==> config.mk <==
export PLATFORM = ihp-sg13g2
export DESIGN_NAME = sort_engine_dispatcher_flat
export DESIGN_NICKNAME = d
export VERILOG_FILES = /design/src/rtl/sort_engine_dispatcher_pkg.sv /design/src/rtl/sort_engine_dispatcher_if.sv /design/src/rtl/sort_engine_dispatcher_arb.sv /design/src/rtl/sort_engine_dispatcher.sv /design/src/flat_wrapper.sv
export SDC_FILE = /design/constraint.sdc
export NUM_CORES = 1
export LEC_CHECK = 0
export BUFFER_PORTS_ARGS = -buffer_cell sg13g2_buf_2
export CORE_MARGIN = 30
export CORE_UTILIZATION = 45
export CTS_CLUSTER_SIZE = 7
export DETAILED_ROUTE_END_ITERATION = 6
export PLACE_DENSITY = 0.82
export SLEW_MARGIN = 30
export SYNTH_ARGS = -nofsm -noshare
export SYNTH_HDL_FRONTEND = slang
export SYNTH_SLANG_ARGS = --single-unit
==> constraint.sdc <==
create_clock -name clk_i -period 3.38 [get_ports clk_i]
set_clock_uncertainty 0.15 [all_clocks]
set_input_delay 0.676 -clock clk_i [delete_from_list [all_inputs] [get_ports clk_i]]
set_output_delay 0.676 -clock clk_i [all_outputs]
set_load 0.02 [all_outputs]
==> src/rtl/sort_engine_dispatcher_pkg.sv <==
// Shared types and the cyclic first-one search used by the dispatcher's round-robin grant.
package sort_engine_pkg;

    typedef enum logic {
        DISP_IDLE,
        DISP_SEND
    } disp_state_t;

    localparam int MAX_ENGINES = 32;

    // First set bit of req[0 +: n], searching upward from last+1 and wrapping; 0 if none.
    function automatic int rr_first(input logic [MAX_ENGINES-1:0] req, input int last, input int n);
        int   r;
        int   idx;
        logic found;
        r     = 0;
        found = 1'b0;
        for (int i = 1; i <= MAX_ENGINES; i++) begin
            if (i <= n) begin
                idx = (last + i) % n;
                if (!found && req[idx]) begin
                    found = 1'b1;
                    r     = idx;
                end
            end
        end
        return r;
    endfunction

endpackage

==> src/rtl/sort_engine_dispatcher_if.sv <==
// Packet input, engine-bank and order-publication signals of the sort engine dispatcher.
interface sort_engine_dispatcher_if #(
    parameter int DWIDTH     = 32,
    parameter int ENGINE_CNT = 4,
    parameter int IDW        = $clog2(ENGINE_CNT)
);
    logic [DWIDTH-1:0]     data_i;
    logic                  sop_i;
    logic                  eop_i;
    logic                  val_i;
    logic                  ready_o;
    logic [DWIDTH-1:0]     eng_data_o;
    logic [ENGINE_CNT-1:0] eng_sop_o;
    logic [ENGINE_CNT-1:0] eng_eop_o;
    logic [ENGINE_CNT-1:0] eng_val_o;
    logic [ENGINE_CNT-1:0] eng_ready_i;
    logic [ENGINE_CNT-1:0] eng_done_i;
    logic [IDW-1:0]        ord_id_o;
    logic                  ord_val_o;
    logic                  ord_ready_i;
    logic [ENGINE_CNT-1:0] busy_o;

    modport master (
        output data_i, sop_i, eop_i, val_i, eng_ready_i, eng_done_i, ord_ready_i,
        input  ready_o, eng_data_o, eng_sop_o, eng_eop_o, eng_val_o, ord_id_o, ord_val_o, busy_o
    );

    modport slave (
        input  data_i, sop_i, eop_i, val_i, eng_ready_i, eng_done_i, ord_ready_i,
        output ready_o, eng_data_o, eng_sop_o, eng_eop_o, eng_val_o, ord_id_o, ord_val_o, busy_o
    );
endinterface

==> src/rtl/sort_engine_dispatcher_arb.sv <==
// Round-robin pick of a free engine starting after the last grant.
// Purely combinational; no backpressure of its own.
module rr_arbiter
    import sort_engine_pkg::*;
#(
    parameter int N   = 4,
    parameter int IDW = $clog2(N)
) (
    input  logic [N-1:0]   req,
    input  logic [IDW-1:0] last,
    output logic [IDW-1:0] grant,
    output logic           any
);
    logic [MAX_ENGINES-1:0] req_ext;

    always_comb begin
        req_ext        = '0;
        req_ext[N-1:0] = req;
        grant          = IDW'(rr_first(req_ext, int'(last), N));
        any            = |req;
    end
endmodule

==> src/rtl/sort_engine_dispatcher.sv <==
// Grants each input packet to a free sort engine round-robin and records the dispatch order.
// Zero-latency forward path; ready_o follows the selected engine in a packet, free engine + order space at sop.
module sort_engine_dispatcher
    import sort_engine_pkg::*;
#(
    parameter int AWIDTH     = 10,
    parameter int DWIDTH     = 32,
    parameter int ENGINE_CNT = 4
) (
    input  logic                     clk_i,
    input  logic                     rst_i,
    sort_engine_dispatcher_if.slave  bus
);
    localparam int IDW   = $clog2(ENGINE_CNT);
    localparam int DEPTH = 2 * ENGINE_CNT;
    localparam int PW    = $clog2(DEPTH);
    localparam int CW    = PW + 1;

    if (ENGINE_CNT < 2 || AWIDTH < 1 || DWIDTH < 1) begin : g_param_check
        $error("sort_engine_dispatcher: illegal parameterisation");
    end

    disp_state_t           state_q, state_d;
    logic [ENGINE_CNT-1:0] busy_q;
    logic [IDW-1:0]        last_q, sel_q, grant;
    logic                  any_free, can_start, start, full, pop;
    logic [IDW-1:0]        ord_mem [DEPTH];
    logic [PW-1:0]         wr_ptr, rd_ptr;
    logic [CW-1:0]         cnt;

    rr_arbiter #(.N(ENGINE_CNT), .IDW(IDW)) u_arb (
        .req   (~busy_q),
        .last  (last_q),
        .grant (grant),
        .any   (any_free)
    );

    function automatic logic [PW-1:0] ptr_inc(input logic [PW-1:0] p);
        return (p == PW'(DEPTH - 1)) ? '0 : p + 1'b1;
    endfunction

    assign full          = (cnt == CW'(DEPTH));
    assign can_start     = any_free & ~full;
    assign pop           = (cnt != '0) & bus.ord_ready_i;
    assign bus.ord_val_o = (cnt != '0);
    assign bus.ord_id_o  = bus.ord_val_o ? ord_mem[rd_ptr] : '0;
    assign bus.busy_o    = busy_q;

    always_comb begin
        state_d        = state_q;
        start          = 1'b0;
        bus.ready_o    = 1'b1;
        bus.eng_data_o = bus.data_i;
        bus.eng_val_o  = '0;
        bus.eng_sop_o  = '0;
        bus.eng_eop_o  = '0;
        case (state_q)
            DISP_IDLE: begin
                // Non-sop words here are stragglers of a dropped packet: accept and discard.
                bus.ready_o = bus.sop_i ? can_start : 1'b1;
                if (bus.val_i && bus.sop_i && can_start) begin
                    start                = 1'b1;
                    bus.eng_val_o[grant] = 1'b1;
                    bus.eng_sop_o[grant] = 1'b1;
                    bus.eng_eop_o[grant] = bus.eop_i;
                    if (!bus.eop_i) state_d = DISP_SEND;
                end
            end
            DISP_SEND: begin
                bus.ready_o          = bus.eng_ready_i[sel_q];
                bus.eng_val_o[sel_q] = bus.val_i;
                bus.eng_eop_o[sel_q] = bus.val_i & bus.eop_i;
                if (bus.val_i && bus.eng_ready_i[sel_q] && bus.eop_i) state_d = DISP_IDLE;
            end
            default: state_d = DISP_IDLE;
        endcase
    end

    always_ff @(posedge clk_i) begin
        if (rst_i) begin
            state_q <= DISP_IDLE;
            busy_q  <= '0;
            last_q  <= IDW'(ENGINE_CNT - 1);
            sel_q   <= '0;
            wr_ptr  <= '0;
            rd_ptr  <= '0;
            cnt     <= '0;
        end else begin
            state_q <= state_d;
            busy_q  <= (busy_q & ~bus.eng_done_i) | (start ? (ENGINE_CNT'(1) << grant) : '0);
            if (start) begin
                sel_q  <= grant;
                last_q <= grant;
                wr_ptr <= ptr_inc(wr_ptr);
            end
            if (pop) rd_ptr <= ptr_inc(rd_ptr);
            case ({start, pop})
                2'b10:   cnt <= cnt + 1'b1;
                2'b01:   cnt <= cnt - 1'b1;
                default: cnt <= cnt;
            endcase
        end
    end

    always_ff @(posedge clk_i) begin
        if (start) ord_mem[wr_ptr] <= grant;
    end
endmodule
==> src/flat_wrapper.sv <==
// flat-port wrapper written by rule: the top's interface ports become plain ports
module sort_engine_dispatcher_flat import sort_engine_pkg::*;
#(
    parameter int AWIDTH     = 10,
    parameter int DWIDTH     = 32,
    parameter int ENGINE_CNT = 4
)
  (clk_i, rst_i, bus_data_i, bus_sop_i, bus_eop_i, bus_val_i, bus_eng_ready_i, bus_eng_done_i, bus_ord_ready_i, bus_ready_o, bus_eng_data_o, bus_eng_sop_o, bus_eng_eop_o, bus_eng_val_o, bus_ord_id_o, bus_ord_val_o, bus_busy_o);
  sort_engine_dispatcher_if #(.DWIDTH(DWIDTH), .ENGINE_CNT(ENGINE_CNT)) bus_i ();
  input  logic clk_i;
  input  logic rst_i;
  input wire logic [$bits(bus_i.data_i)-1:0] bus_data_i;
  input wire logic [$bits(bus_i.sop_i)-1:0] bus_sop_i;
  input wire logic [$bits(bus_i.eop_i)-1:0] bus_eop_i;
  input wire logic [$bits(bus_i.val_i)-1:0] bus_val_i;
  input wire logic [$bits(bus_i.eng_ready_i)-1:0] bus_eng_ready_i;
  input wire logic [$bits(bus_i.eng_done_i)-1:0] bus_eng_done_i;
  input wire logic [$bits(bus_i.ord_ready_i)-1:0] bus_ord_ready_i;
  output wire logic [$bits(bus_i.ready_o)-1:0] bus_ready_o;
  output wire logic [$bits(bus_i.eng_data_o)-1:0] bus_eng_data_o;
  output wire logic [$bits(bus_i.eng_sop_o)-1:0] bus_eng_sop_o;
  output wire logic [$bits(bus_i.eng_eop_o)-1:0] bus_eng_eop_o;
  output wire logic [$bits(bus_i.eng_val_o)-1:0] bus_eng_val_o;
  output wire logic [$bits(bus_i.ord_id_o)-1:0] bus_ord_id_o;
  output wire logic [$bits(bus_i.ord_val_o)-1:0] bus_ord_val_o;
  output wire logic [$bits(bus_i.busy_o)-1:0] bus_busy_o;
  assign bus_i.data_i = bus_data_i;
  assign bus_i.sop_i = bus_sop_i;
  assign bus_i.eop_i = bus_eop_i;
  assign bus_i.val_i = bus_val_i;
  assign bus_i.eng_ready_i = bus_eng_ready_i;
  assign bus_i.eng_done_i = bus_eng_done_i;
  assign bus_i.ord_ready_i = bus_ord_ready_i;
  assign bus_ready_o = bus_i.ready_o;
  assign bus_eng_data_o = bus_i.eng_data_o;
  assign bus_eng_sop_o = bus_i.eng_sop_o;
  assign bus_eng_eop_o = bus_i.eng_eop_o;
  assign bus_eng_val_o = bus_i.eng_val_o;
  assign bus_ord_id_o = bus_i.ord_id_o;
  assign bus_ord_val_o = bus_i.ord_val_o;
  assign bus_busy_o = bus_i.busy_o;
  sort_engine_dispatcher #(.AWIDTH(AWIDTH), .DWIDTH(DWIDTH), .ENGINE_CNT(ENGINE_CNT)) u_core (.clk_i(clk_i), .rst_i(rst_i), .bus(bus_i));
endmodule
==> results of run 1 <==
-- power by group --
group	internal (mW)	switching (mW)
Sequential	0.655	0.0224
Combinational	0.0599	0.0670
Clock	0.0992	0.0996
Total	0.814	0.189
-- sequential cells by signal, indices dropped and copies added, names as in the netlist, named ones only --
signal             count
u_core.rd_ptr          3
u_core.bus.busy_o      4
u_core.last_q          2
u_core.wr_ptr          3
u_core.sel_q           2
u_core.ord_mem        16
u_core.cnt             4
u_core.state_q         1
-- metal layers --
metal | share of wire | vias to the layer above | wire length (µm) | GRT usage
Metal1 | - | 849 | - | -
Metal2 | 0.60 | 657 | 4240 | 0.108
Metal3 | 0.39 | 16 | 2800 | 0.0649
Metal4 | 0.010 | 0 | 72 | 0.00115
Metal5 | 0 | - | 0 | 0
-- cell type report --
| cell class | instances | area (µm²) |
|---|---|---|
| Tie cell | 38 | 276 |
| Timing Repair Buffer | 38 | 336 |
| Multi-Input combinational cell | 146 | 1660 |
| Sequential cell | 38 | 1860 |
| Clock inverter | 2 | 10.9 |
| Inverter | 9 | 49.0 |
| Fill cell | 488 | 4040 |
| Clock buffer | 9 | 131 |
-- kinds of logic (layout without fill, tap and decap cells) --
logic type / count (synthesis) / count (layout)
AO/OA/AOI/OAI: 25 / 25
XOR/XNOR: 6 / 6
buffers and inverters: 47 / 58
flip-flops: 38 / 38
multiplexers: 23 / 23
other: 1 / 38
AND/OR/NAND/NOR: 92 / 92
-- stage by stage --
step	total power, mW	util	std cells	area, µm²
2_1_floorplan	0.790	-	269	4140
3_5_place_dp	0.812	0.500	269	4180
4_1_cts	1.01	0.517	280	4320
5_1_grt	1.04	0.517	280	4320
6_report	1.00	0.517	280	4320
3_3_place_gp	0.807	0.500	269	4180
-- path summary, 6_finish.rpt --
path | end | slack [ps] | cells after the start
setup / recovery | bus_eng_eop_o[2] | 890 | 7
hold / removal | u_core.ord_mem[5][1] | 170 | 1
setup reg to reg | u_core.cnt[2] | 1780 | 7
hold reg to reg | u_core.ord_mem[5][1] | 170 | 1
-- cells in the final DEF (no fill, tap or decap) --
cell type,Yosys,final
and2_1,8,8
nand2_1,17,17
buf_4,0,9
nand4_1,3,3
nor2b_2,1,1
inv_1,9,11
o21ai_1,9,9
mux4_1,5,5
nor3_1,5,5
buf_1,37,5
nand3b_1,4,4
a221oi_1,2,2
nand2b_1,13,13
nor2b_1,4,4
dfrbpq_1,38,38
buf_2,0,33
xnor2_1,4,4
or2_1,3,3
xor2_1,2,2
tiehi,1,38
mux2_1,18,18
a21oi_1,11,11
nor4_1,3,3
and3_1,3,3
a21o_1,3,3
nor2_1,21,21
nand3_1,7,7
==> key figures, run 1 <==
Critical path
  – Launching element type of the critical path: input pin
  – Worst setup EP type: primary output
  – Max incr delay on CP: 250 ps
  – CP max stage cell: nand3b_1
  – CP startpoint: bus_val_i
  – Worst path required time: 2550 ps
  – Crit path max-delay family: simple AND/OR/NAND/NOR gates
  – Setup Crit Path Kind: input pin to primary output
  – WP data arrival: 1660 ps
  – Crit Path Max Fanout: 6
  – Crit path buffers/inverters: 2
  – Cell Chain, Critical Path: buf_2, nand3b_1, a221oi_1, nand3b_1, or2_1, a21oi_1, buf_2
  – Worst R2R Start: u_core.bus.busy_o[1]

STA
  – Pins over their fanout limit: 0
  – TNS Setup: 0 ps
  – Worst slew pin tran: about 550 ps
  – RSZ-0062 raised after global routing: no
  – Period utilisation layout: 0.736
  – Final Setup Violations: 0
  – Final hold violations: 0
  – Final hold slack: between 150 and 200 ps
  – Fmax: ~400 MHz
  – Pins Over Slew Limit: 0
  – Fin crit period: 2490 ps
  – Max transition margin: 0.780
  – Worst setup margin: 894 ps

Yosys
  – Count of state elements after synthesis: 38
  – Distinct cells, synth: 26
  – Area share of and/or/nand/nor cells after synthesis: 0.208
  – Ys Warns: 1
  – Post-synthesis mux area share: 0.134
  – Main combinational cell family by area after synthesis: simple AND/OR/NAND/NOR gates
  – Yosys top cell area share: 0.481
  – Cells after Synth: about 230
  – Mean post-synth cell area: ~17 µm²
  – Leading area contributor after synthesis: dfrbpq_1
  – Post-synthesis compound-gate area fraction: 0.0643
  – Register area share after synthesis: 0.481
  – XOR/XNOR share of the synthesized area: 0.0225
  – Top-count cell post-synth: dfrbpq_1
  – Synth top area cells: dfrbpq_1 (48%), mux2_1 (8.4%), buf_1 (6.9%)
  – Synthesized cell area: between 0.003 and 0.004 mm²
  – Top_reg_cell synth: dfrbpq_1
  – Most frequent cells after synthesis: dfrbpq_1 (38), buf_1 (37), nor2_1 (21)

Clocking
  – CTS sink count: 38
  – Post_cts resized: 0
  – CTS Buf Count: 9
  – Clock root buffer: buf_4
  – CTS max path bufs: 2
  – H-tree levels: 3
  – Clock transition at path regs: ~40 ps
  – # hold bufs at CTS: 0
  – CTS tree: done
  – Worst-Skew Late Latency: 220 ps
  – Post-CTS Setup Bufs: 0

Power and ir drop
  – Worst IR Drop VDD: roughly 1500 µV
  – Pwr/cell area: between 200 and 250 mW/mm²
  – Leakage power: between 200 and 300 nW

Placement
  – Pre-CTS WS: 915 ps
  – GP Congestion: 0.506
  – HPWL after DPL: ~5900 µm
  – PortBufs: 33

Floorplanning
  – Num ports: 98
  – Initial Util: 0.463
  – Core area: about 0.0084 mm²
  – Die width: approximately 150 µm
  – Well Taps: 0
  – Chip height: around 150 µm
  – Row cnt: 24
  – Die Area: between 0.02 and 0.025 mm²

Routing
  – Final ANT Viol Nets: 0
  – WL/cell: about 25 µm
  – Initial drt markers: between 80 and 90
  – Total wire length: 7120 µm
  – Post-route DRC: 0
  – Vias/cell: roughly 5.4
  – First-pass DRT Iterations: 4
  – DR vias: approximately 1500

Hold path
  – Worst hold path class: register to register
  – Min-delay src: u_core.ord_mem[5][1]

Final layout
  – Share of cells above drive strength 1: 0.154
  – Area delta synth->final: 11.7%
  – Inserted Diodes: 0
  – Nets: approximately 330

GRT
  – Global-route wire length before repair: between 10000 and 15000 µm
  – Vias in the first global route: roughly 1600
  – Initial antenna violation count: 0
  – GRT overflow: 0
  – Tot GR Track Use: 0.0422
  – Largest net degree at the start of global routing: 9

Status
  – Outcome: complete, no violations

Job
  – Total of max-cap violations: 0
(Power assumes the default switching activity.)
==> run 2, diff against run 1 <==
--- a/config.mk
+++ b/config.mk
@@ -10,7 +10,7 @@
 export CORE_UTILIZATION = 45
 export CTS_CLUSTER_SIZE = 7
 export DETAILED_ROUTE_END_ITERATION = 6
-export PLACE_DENSITY = 0.82
+export PLACE_DENSITY = 0.85
 export SLEW_MARGIN = 30
 export SYNTH_ARGS = -nofsm -noshare
 export SYNTH_HDL_FRONTEND = slang
==> constraint.sdc (replaced) <==
create_clock -name clk_i -period 2.1 [get_ports clk_i]
set_clock_uncertainty 0.15 [all_clocks]
set_input_delay 0.42 -clock clk_i [delete_from_list [all_inputs] [get_ports clk_i]]
set_output_delay 0.42 -clock clk_i [all_outputs]
set_load 0.02 [all_outputs]
==> run 2 against run 1 <==
Largest cell class unchanged. Critical path type is now register to primary output. Critical path depth is the same. Register-to-register slack lost 1300 ps. Non-clock buffer count grew 4. Combinational power grew 66%. Highest routed layer unchanged. Hold slack lost 2.0 ps.
==> key figures, run 2 (synthesis results as in run 1) <==
Status
  – Outcome: complete, no violations (unchanged)

GRT
  – GRT overflow: 0 (unchanged)
  – Global-route wire length before repair: 10400 µm (was 10900 µm)
  – Initial antenna violation count: 0 (unchanged)
  – Largest net degree at the start of global routing: 9 (unchanged)
  – Vias in the first global route: 1616 (was 1636)
  – Tot GR Track Use: 0.0399 (was 0.0422)

Clocking
  – Post_cts resized: 0 (unchanged)
  – Clock root buffer: buf_4 (unchanged)
  – CTS max path bufs: 2 (unchanged)
  – Clock transition at path regs: 40 ps (about the same)
  – Worst-Skew Late Latency: 220 ps (about the same)
  – H-tree levels: 3 (unchanged)
  – CTS tree: done (unchanged)
  – CTS Buf Count: 9 (unchanged)
  – CTS sink count: 38 (unchanged)

STA
  – Final Setup Violations: 0 (unchanged)
  – Pins over their fanout limit: 0 (unchanged)
  – Fin crit period: about 1900 ps
  – Worst slew pin tran: 389 ps (was 551 ps)
  – Period utilisation layout: 0.924
  – Final hold violations: 0 (unchanged)
  – Max transition margin: 0.845 (was 0.780)
  – RSZ-0062 raised after global routing: no (unchanged)
  – Fmax: a little over 500 MHz
  – Pins Over Slew Limit: 0 (unchanged)
  – TNS Setup: 0 ps (unchanged)

Routing
  – Total wire length: 6830 µm (was 7120 µm)
  – WL/cell: 24.0 µm (was 25.4 µm)
  – Vias/cell: 5.49 (was 5.44)
  – Initial drt markers: 66 (was 81)
  – Final ANT Viol Nets: 0 (unchanged)
  – Post-route DRC: 0 (unchanged)
  – First-pass DRT Iterations: 4 (unchanged)
  – DR vias: 1560 (was 1522)

Final layout
  – Inserted Diodes: 0 (unchanged)
  – Area delta synth->final: 12.7% (was 11.7%)
  – Share of cells above drive strength 1: 0.155 (was 0.154)
  – Most frequent cells in the layout: dfrbpq_1 (38), tiehi (38), buf_2 (33) (unchanged)
  – Nets: 330 (was 326)
  – Max reg flops: 16 (unchanged)
  – Largest Register: u_core.ord_mem (unchanged)

Power and ir drop
  – Total power: 1.62 mW (was 1.00 mW)
  – Leakage power: 268 nW (was 267 nW)
  – Worst IR Drop VDD: 2540 µV (was 1480 µV)
  – Pwr/cell area: 372 mW/mm² (was 232 mW/mm²)

Critical path
  – Worst path required time: 1530 ps (was 2550 ps)
  – R2R Path End: u_core.cnt[2] (unchanged)
  – Launching element type of the critical path: register (was input pin)
  – Crit path max-delay family: simple AND/OR/NAND/NOR gates (unchanged)
  – End point of the critical path: bus_eng_eop_o[3] (was bus_eng_eop_o[2])
  – CP max stage cell: dfrbpq_1 (was nand3b_1)
  – Crit path buffers/inverters: 2 (unchanged)
  – CP startpoint: u_core.bus.busy_o[1] (was bus_val_i)
  – Setup Crit Path Kind: register to primary output (was input pin to primary output)
  – WP data arrival: 1370 ps (was 1660 ps)
  – Cell Chain, Critical Path: and2_1, a221oi_1, nand3b_1, buf_4, o21ai_1, and2_1, buf_2 (was buf_2, nand3b_1, a221oi_1, nand3b_1, or2_1, a21oi_1, buf_2)
  – Crit Path Max Fanout: 7 (was 6)
  – Crit path depth: 7 (unchanged)
  – Worst R2R Start: u_core.bus.busy_o[1] (unchanged)
  – R2R Setup Slk: 510 ps (was 1780 ps)
  – R2R depth: 7 (unchanged)
  – Max incr delay on CP: 230 ps (was 250 ps)
  – Crit-path most repeated cell: and2_1
  – Worst setup EP type: primary output (unchanged)

Floorplanning
  – Die width: 153 µm (unchanged)
  – Die Area: 0.0233 mm² (unchanged)
  – Num ports: 98 (unchanged)
  – Well Taps: 0 (unchanged)
  – Chip height: 153 µm (unchanged)
  – Row cnt: 24 (unchanged)
  – Initial Util: 0.463 (unchanged)
  – Core area: 0.00836 mm² (unchanged)

Job
  – Total of max-cap violations: 0 (unchanged)

Placement
  – HPWL after DPL: 5460 µm (was 5890 µm)
  – GP Congestion: 0.531 (was 0.506)
  – PortBufs: 33 (unchanged)

Hold path
  – Worst hold path class: register to register (unchanged)
run 2: changes by cell type in the layout (fill, tap and decap cells not counted), sizes merged:
cell | previous run | this run
buf | 47 | 51
run 2: timing repair:
| action | in CTS | in global routing |
|---|---|---|
| hold buffers | 0 | 0 |
| setup buffers | 0 | 1 |
| endpoints found under the setup margin | 0 | 2 |
| hold endpoints to repair | 0 | 0 |
run 2: where the power goes:
group | total [mW] | switching, mW | internal, mW
sequential | 1.09 | 0.0337 | 1.05
clock | 0.324 | 0.164 | 0.160
combinational | 0.211 | 0.111 | 0.100
total | 1.62 | 0.308 | 1.31
run 2: metrics by stage:
stage / setup slack [ps] / area (µm²) / instances / hold WS (ps) / utilization
2_1_floorplan: 114 / 4140 / 269 / 149 / -
3_3_place_gp: 187 / 4200 / 272 / 158 / 0.503
3_5_place_dp: 163 / 4200 / 272 / 162 / 0.503
4_1_cts: 96.9 / 4340 / 283 / 173 / 0.520
5_1_grt: 64.0 / 4360 / 284 / 181 / 0.521
6_report: 160 / 4360 / 284 / 169 / 0.521
run 2: how the worst min path moves through the flow:
stage | startpoint | end | slack, ps | cells past startpoint
2_1_floorplan | u_core.ord_mem[4][0] | u_core.ord_mem[4][0] | 150 | 1
3_3_place_gp | u_core.ord_mem[2][1] | u_core.ord_mem[2][1] | 160 | 1
3_5_place_dp | u_core.ord_mem[5][1] | u_core.ord_mem[5][1] | 160 | 1
4_1_cts | u_core.ord_mem[5][1] | u_core.ord_mem[5][1] | 170 | 1
5_1_grt | u_core.ord_mem[5][1] | u_core.ord_mem[5][1] | 180 | 1
6_report | u_core.ord_mem[5][1] | u_core.ord_mem[5][1] | 170 | 1
run 2: cell type report:
cell class              instances  area, µm²
flip-flops and latches         38       1860
tie cells                      38        276
fillers                       477       4000
clock inverters                 2       10.9
repair buffers                 42        372
inverters                       9       49.0
clock buffers                   9        131
multi-input cells             146       1660
run 2: worst reg2reg max path: cells and delay by family (launching register included):
family                 cells  stage delay (ps)
buffers and inverters      2              360
flip-flops                 1              230
AND/OR/NAND/NOR            2              300
AO/OA/AOI/OAI              3              430
run 2: layer usage:
layer / up-vias / track usage / share of wire / wire length, µm
Metal1: 857 / - / - / -
Metal2: 674 / 0.100 / 0.56 / 3790
Metal3: 29 / 0.0631 / 0.43 / 2900
Metal4: 0 / 0.000768 / 0.019 / 133
Metal5: - / 0 / 0 / 0
==> run 3, diff against run 2 <==
--- a/config.mk
+++ b/config.mk
@@ -6,8 +6,10 @@
 export NUM_CORES = 1
 export LEC_CHECK = 0
 export BUFFER_PORTS_ARGS = -buffer_cell sg13g2_buf_2
+export CELL_PAD_IN_SITES_DETAIL_PLACEMENT = 1
+export CELL_PAD_IN_SITES_GLOBAL_PLACEMENT = 2
 export CORE_MARGIN = 30
-export CORE_UTILIZATION = 45
+export CORE_UTILIZATION = 28
 export CTS_CLUSTER_SIZE = 7
 export DETAILED_ROUTE_END_ITERATION = 6
 export PLACE_DENSITY = 0.85
==> run 3 against run 2 <==
Hold slack improved by 2.6 ps. Maximum frequency fell by 3.4%. Sequential share of layout area fell by 0.47 points. Count of clock-buffer cells in the layout did not move. Sequential cell count did not move. Critical path type unchanged. Critical endpoint is now bus_eng_eop_o[2]. Largest cell class unchanged. Highest routed layer unchanged.
==> key figures, run 3 (synthesis results as in run 1) <==
Status
  – Outcome: complete, no violations (unchanged)

Placement
  – DP Cell Count: 270 (was 272)
  – HPWL after DPL: 5890 µm (was 5460 µm)
  – GP Congestion: 0.474 (was 0.531)
  – PortBufs: 33 (unchanged)

Clocking
  – Worst-Skew Late Latency: 230 ps (was 220 ps)
  – CTS sink count: 38 (unchanged)
  – CTS max path bufs: 2 (unchanged)
  – CTS tree: done (unchanged)
  – Clock transition at path regs: 40 ps (about the same)
  – H-tree levels: 3 (unchanged)
  – # hold bufs at CTS: 0 (unchanged)
  – Clock root buffer: buf_4 (unchanged)
  – CTS Buf Count: 9 (unchanged)

GRT
  – Largest net degree at the start of global routing: 9 (unchanged)
  – GRT overflow: 0 (unchanged)
  – Tot GR Track Use: 0.0329 (was 0.0399)
  – Initial antenna violation count: 0 (unchanged)
  – Vias in the first global route: 1721 (was 1616)
  – Global-route wire length before repair: 11400 µm (was 10400 µm)

Power and ir drop
  – Sequential share of power: 0.669 (was 0.670)
  – Switching Share: 0.190 (about the same)
  – Net load switching power: 309 µW (was 308 µW)
  – Design internal power: 1.32 mW (was 1.31 mW)
  – Leakage power: 571 nW (was 268 nW)
  – Worst IR Drop VDD: 1940 µV (was 2540 µV)
  – Power share of the clock group: 0.199 (was 0.200)
  – Pwr/cell area: 369 mW/mm² (was 372 mW/mm²)
  – Combinational Power Share: 0.132 (was 0.130)

Critical path
  – Worst setup EP type: primary output (unchanged)
  – Setup Crit Path Kind: register to primary output (unchanged)
  – Worst path required time: 1530 ps (about the same)
  – Crit path buffers/inverters: 3 (was 2)
  – Launching element type of the critical path: register (unchanged)
  – Crit path max-delay family: simple AND/OR/NAND/NOR gates (unchanged)
  – Crit-path most repeated cell: buf_2 (was and2_1)
  – CP max stage cell: dfrbpq_1 (unchanged)
  – Cell Chain, Critical Path: and2_1, a221oi_1, buf_2, nand3b_1, buf_2, or2_1, a21oi_1, buf_2 (was and2_1, a221oi_1, nand3b_1, buf_4, o21ai_1, and2_1, buf_2)
  – WP data arrival: 1440 ps (was 1370 ps)
  – Max incr delay on CP: 240 ps (was 230 ps)
  – Crit Path Max Fanout: 7 (unchanged)

Routing
  – Post-route DRC: 0 (unchanged)
  – Vias/cell: 5.46 (was 5.49)
  – DR vias: 1590 (was 1560)
  – WL/cell: 25.3 µm (was 24.0 µm)
  – First-pass DRT Iterations: 3 (was 4)
  – Final ANT Viol Nets: 0 (unchanged)
  – Total wire length: 7350 µm (was 6830 µm)
  – Initial drt markers: 64 (was 66)

STA
  – Final Setup Violations: 0 (unchanged)
  – Final hold violations: 0 (unchanged)
  – Fin crit period: 2010 ps (was 1940 ps)
  – Period utilisation layout: 0.957 (was 0.924)
  – Max transition margin: 0.835 (was 0.845)
  – Pins over their fanout limit: 0 (unchanged)
  – Fmax: 498 MHz (was 516 MHz)
  – Worst slew pin tran: 415 ps (was 389 ps)
  – Pins Over Slew Limit: 0 (unchanged)

Final layout
  – Max reg flops: 16 (unchanged)
  – Post-layout util: 0.321 (was 0.521)
  – Share of cells above drive strength 1: 0.158 (was 0.155)
  – # fillers: 1001 (was 477)
  – Largest Register: u_core.ord_mem (unchanged)
  – Area delta synth->final: 13.9% (was 12.7%)
  – Fin cells: 291 (was 284)
  – Nets: 337 (was 330)
  – Most frequent cells in the layout: dfrbpq_1 (38), tiehi (38), buf_2 (36) (was dfrbpq_1 (38), tiehi (38), buf_2 (33))
  – Inserted Diodes: 0 (unchanged)

Hold path
  – Worst hold path class: register to register (unchanged)

Floorplanning
  – Die Area: 0.0315 mm² (was 0.0233 mm²)
  – Core area: 0.0137 mm² (was 0.00836 mm²)
  – Die width: 178 µm (was 153 µm)
  – Chip height: 178 µm (was 153 µm)
  – Initial Util: 0.282 (was 0.463)
  – Row cnt: 31 (was 24)
  – Well Taps: 0 (unchanged)
  – Num ports: 98 (unchanged)

Job
  – Total of max-cap violations: 0 (unchanged)
run 3: cell count changes in the layout (fill, tap and decap cells not counted):
cell	change
buf_4	-1
buf_1	+5
buf_2	+3
run 3: final timing paths:
| check | start | to | slack, ps | cells past startpoint |
|---|---|---|---|---|
| worst max-delay path | u_core.bus.busy_o[1] | bus_eng_eop_o[2] | 90 | 8 |
| worst min register to register | u_core.ord_mem[2][0] | u_core.ord_mem[2][0] | 170 | 1 |
| worst max register to register | u_core.bus.busy_o[1] | u_core.ord_mem[2][1] | 470 | 8 |
| worst min-delay path | u_core.ord_mem[2][0] | u_core.ord_mem[2][0] | 170 | 1 |
run 3: metal layers:
metal	wire length [µm]	global-route usage	vias to the layer above
Metal1	-	-	874
Metal2	4360	0.0883	694
Metal3	2860	0.0460	22
Metal4	133	0.00242	0
Metal5	0	0	-
run 3: final cells by class:
type / instances / area (µm²) / share of cell area
tie: 38 / 276 / 0.0626
clock buffer: 9 / 131 / 0.0296
timing repair buffer: 49 / 421 / 0.0955
clock inverter: 2 / 10.9 / 0.00247
multi-input combinational: 146 / 1660 / 0.376
inverter: 9 / 49.0 / 0.0111
sequential: 38 / 1860 / 0.422
run 3: worst register-to-register path: stages, from the launching register on:
cell      delay [ps]
dfrbpq_1         240
and2_1           140
a221oi_1         170
buf_2            130
buf_1             70
buf_1            130
nor2b_2          170
nand3b_1         150
mux2_1           160
run 3: stage by stage:
step	area (µm²)	setup TNS, ps	power (mW)	hold slack, ps	setup slack, ps
after CTS	4370	0	1.65	176	51.3
final	4410	0	1.63	172	91.3
after global placement	4190	0	1.31	161	131
after floorplan	4140	0	1.27	149	114
after detailed placement	4190	0	1.31	165	76.2
after global routing	4410	-31.4	1.71	187	-15.8
run 3: timing repair:
item,in CTS,in global routing
setup buffers,5,5
pin swaps,1,2
endpoints found under the setup margin,4,9
resized for setup,0,0
run 3: power groups by stage:
| stage | combinational (mW) | sequential (mW) | clock (mW) |
|---|---|---|---|
| 2_1_floorplan | 0.180 | 1.09 | 0 |
| 3_3_place_gp | 0.208 | 1.10 | 0 |
| 3_5_place_dp | 0.210 | 1.10 | 0 |
| 4_1_cts | 0.214 | 1.09 | 0.341 |
| 5_1_grt | 0.241 | 1.09 | 0.371 |
| 6_report | 0.214 | 1.09 | 0.323 |
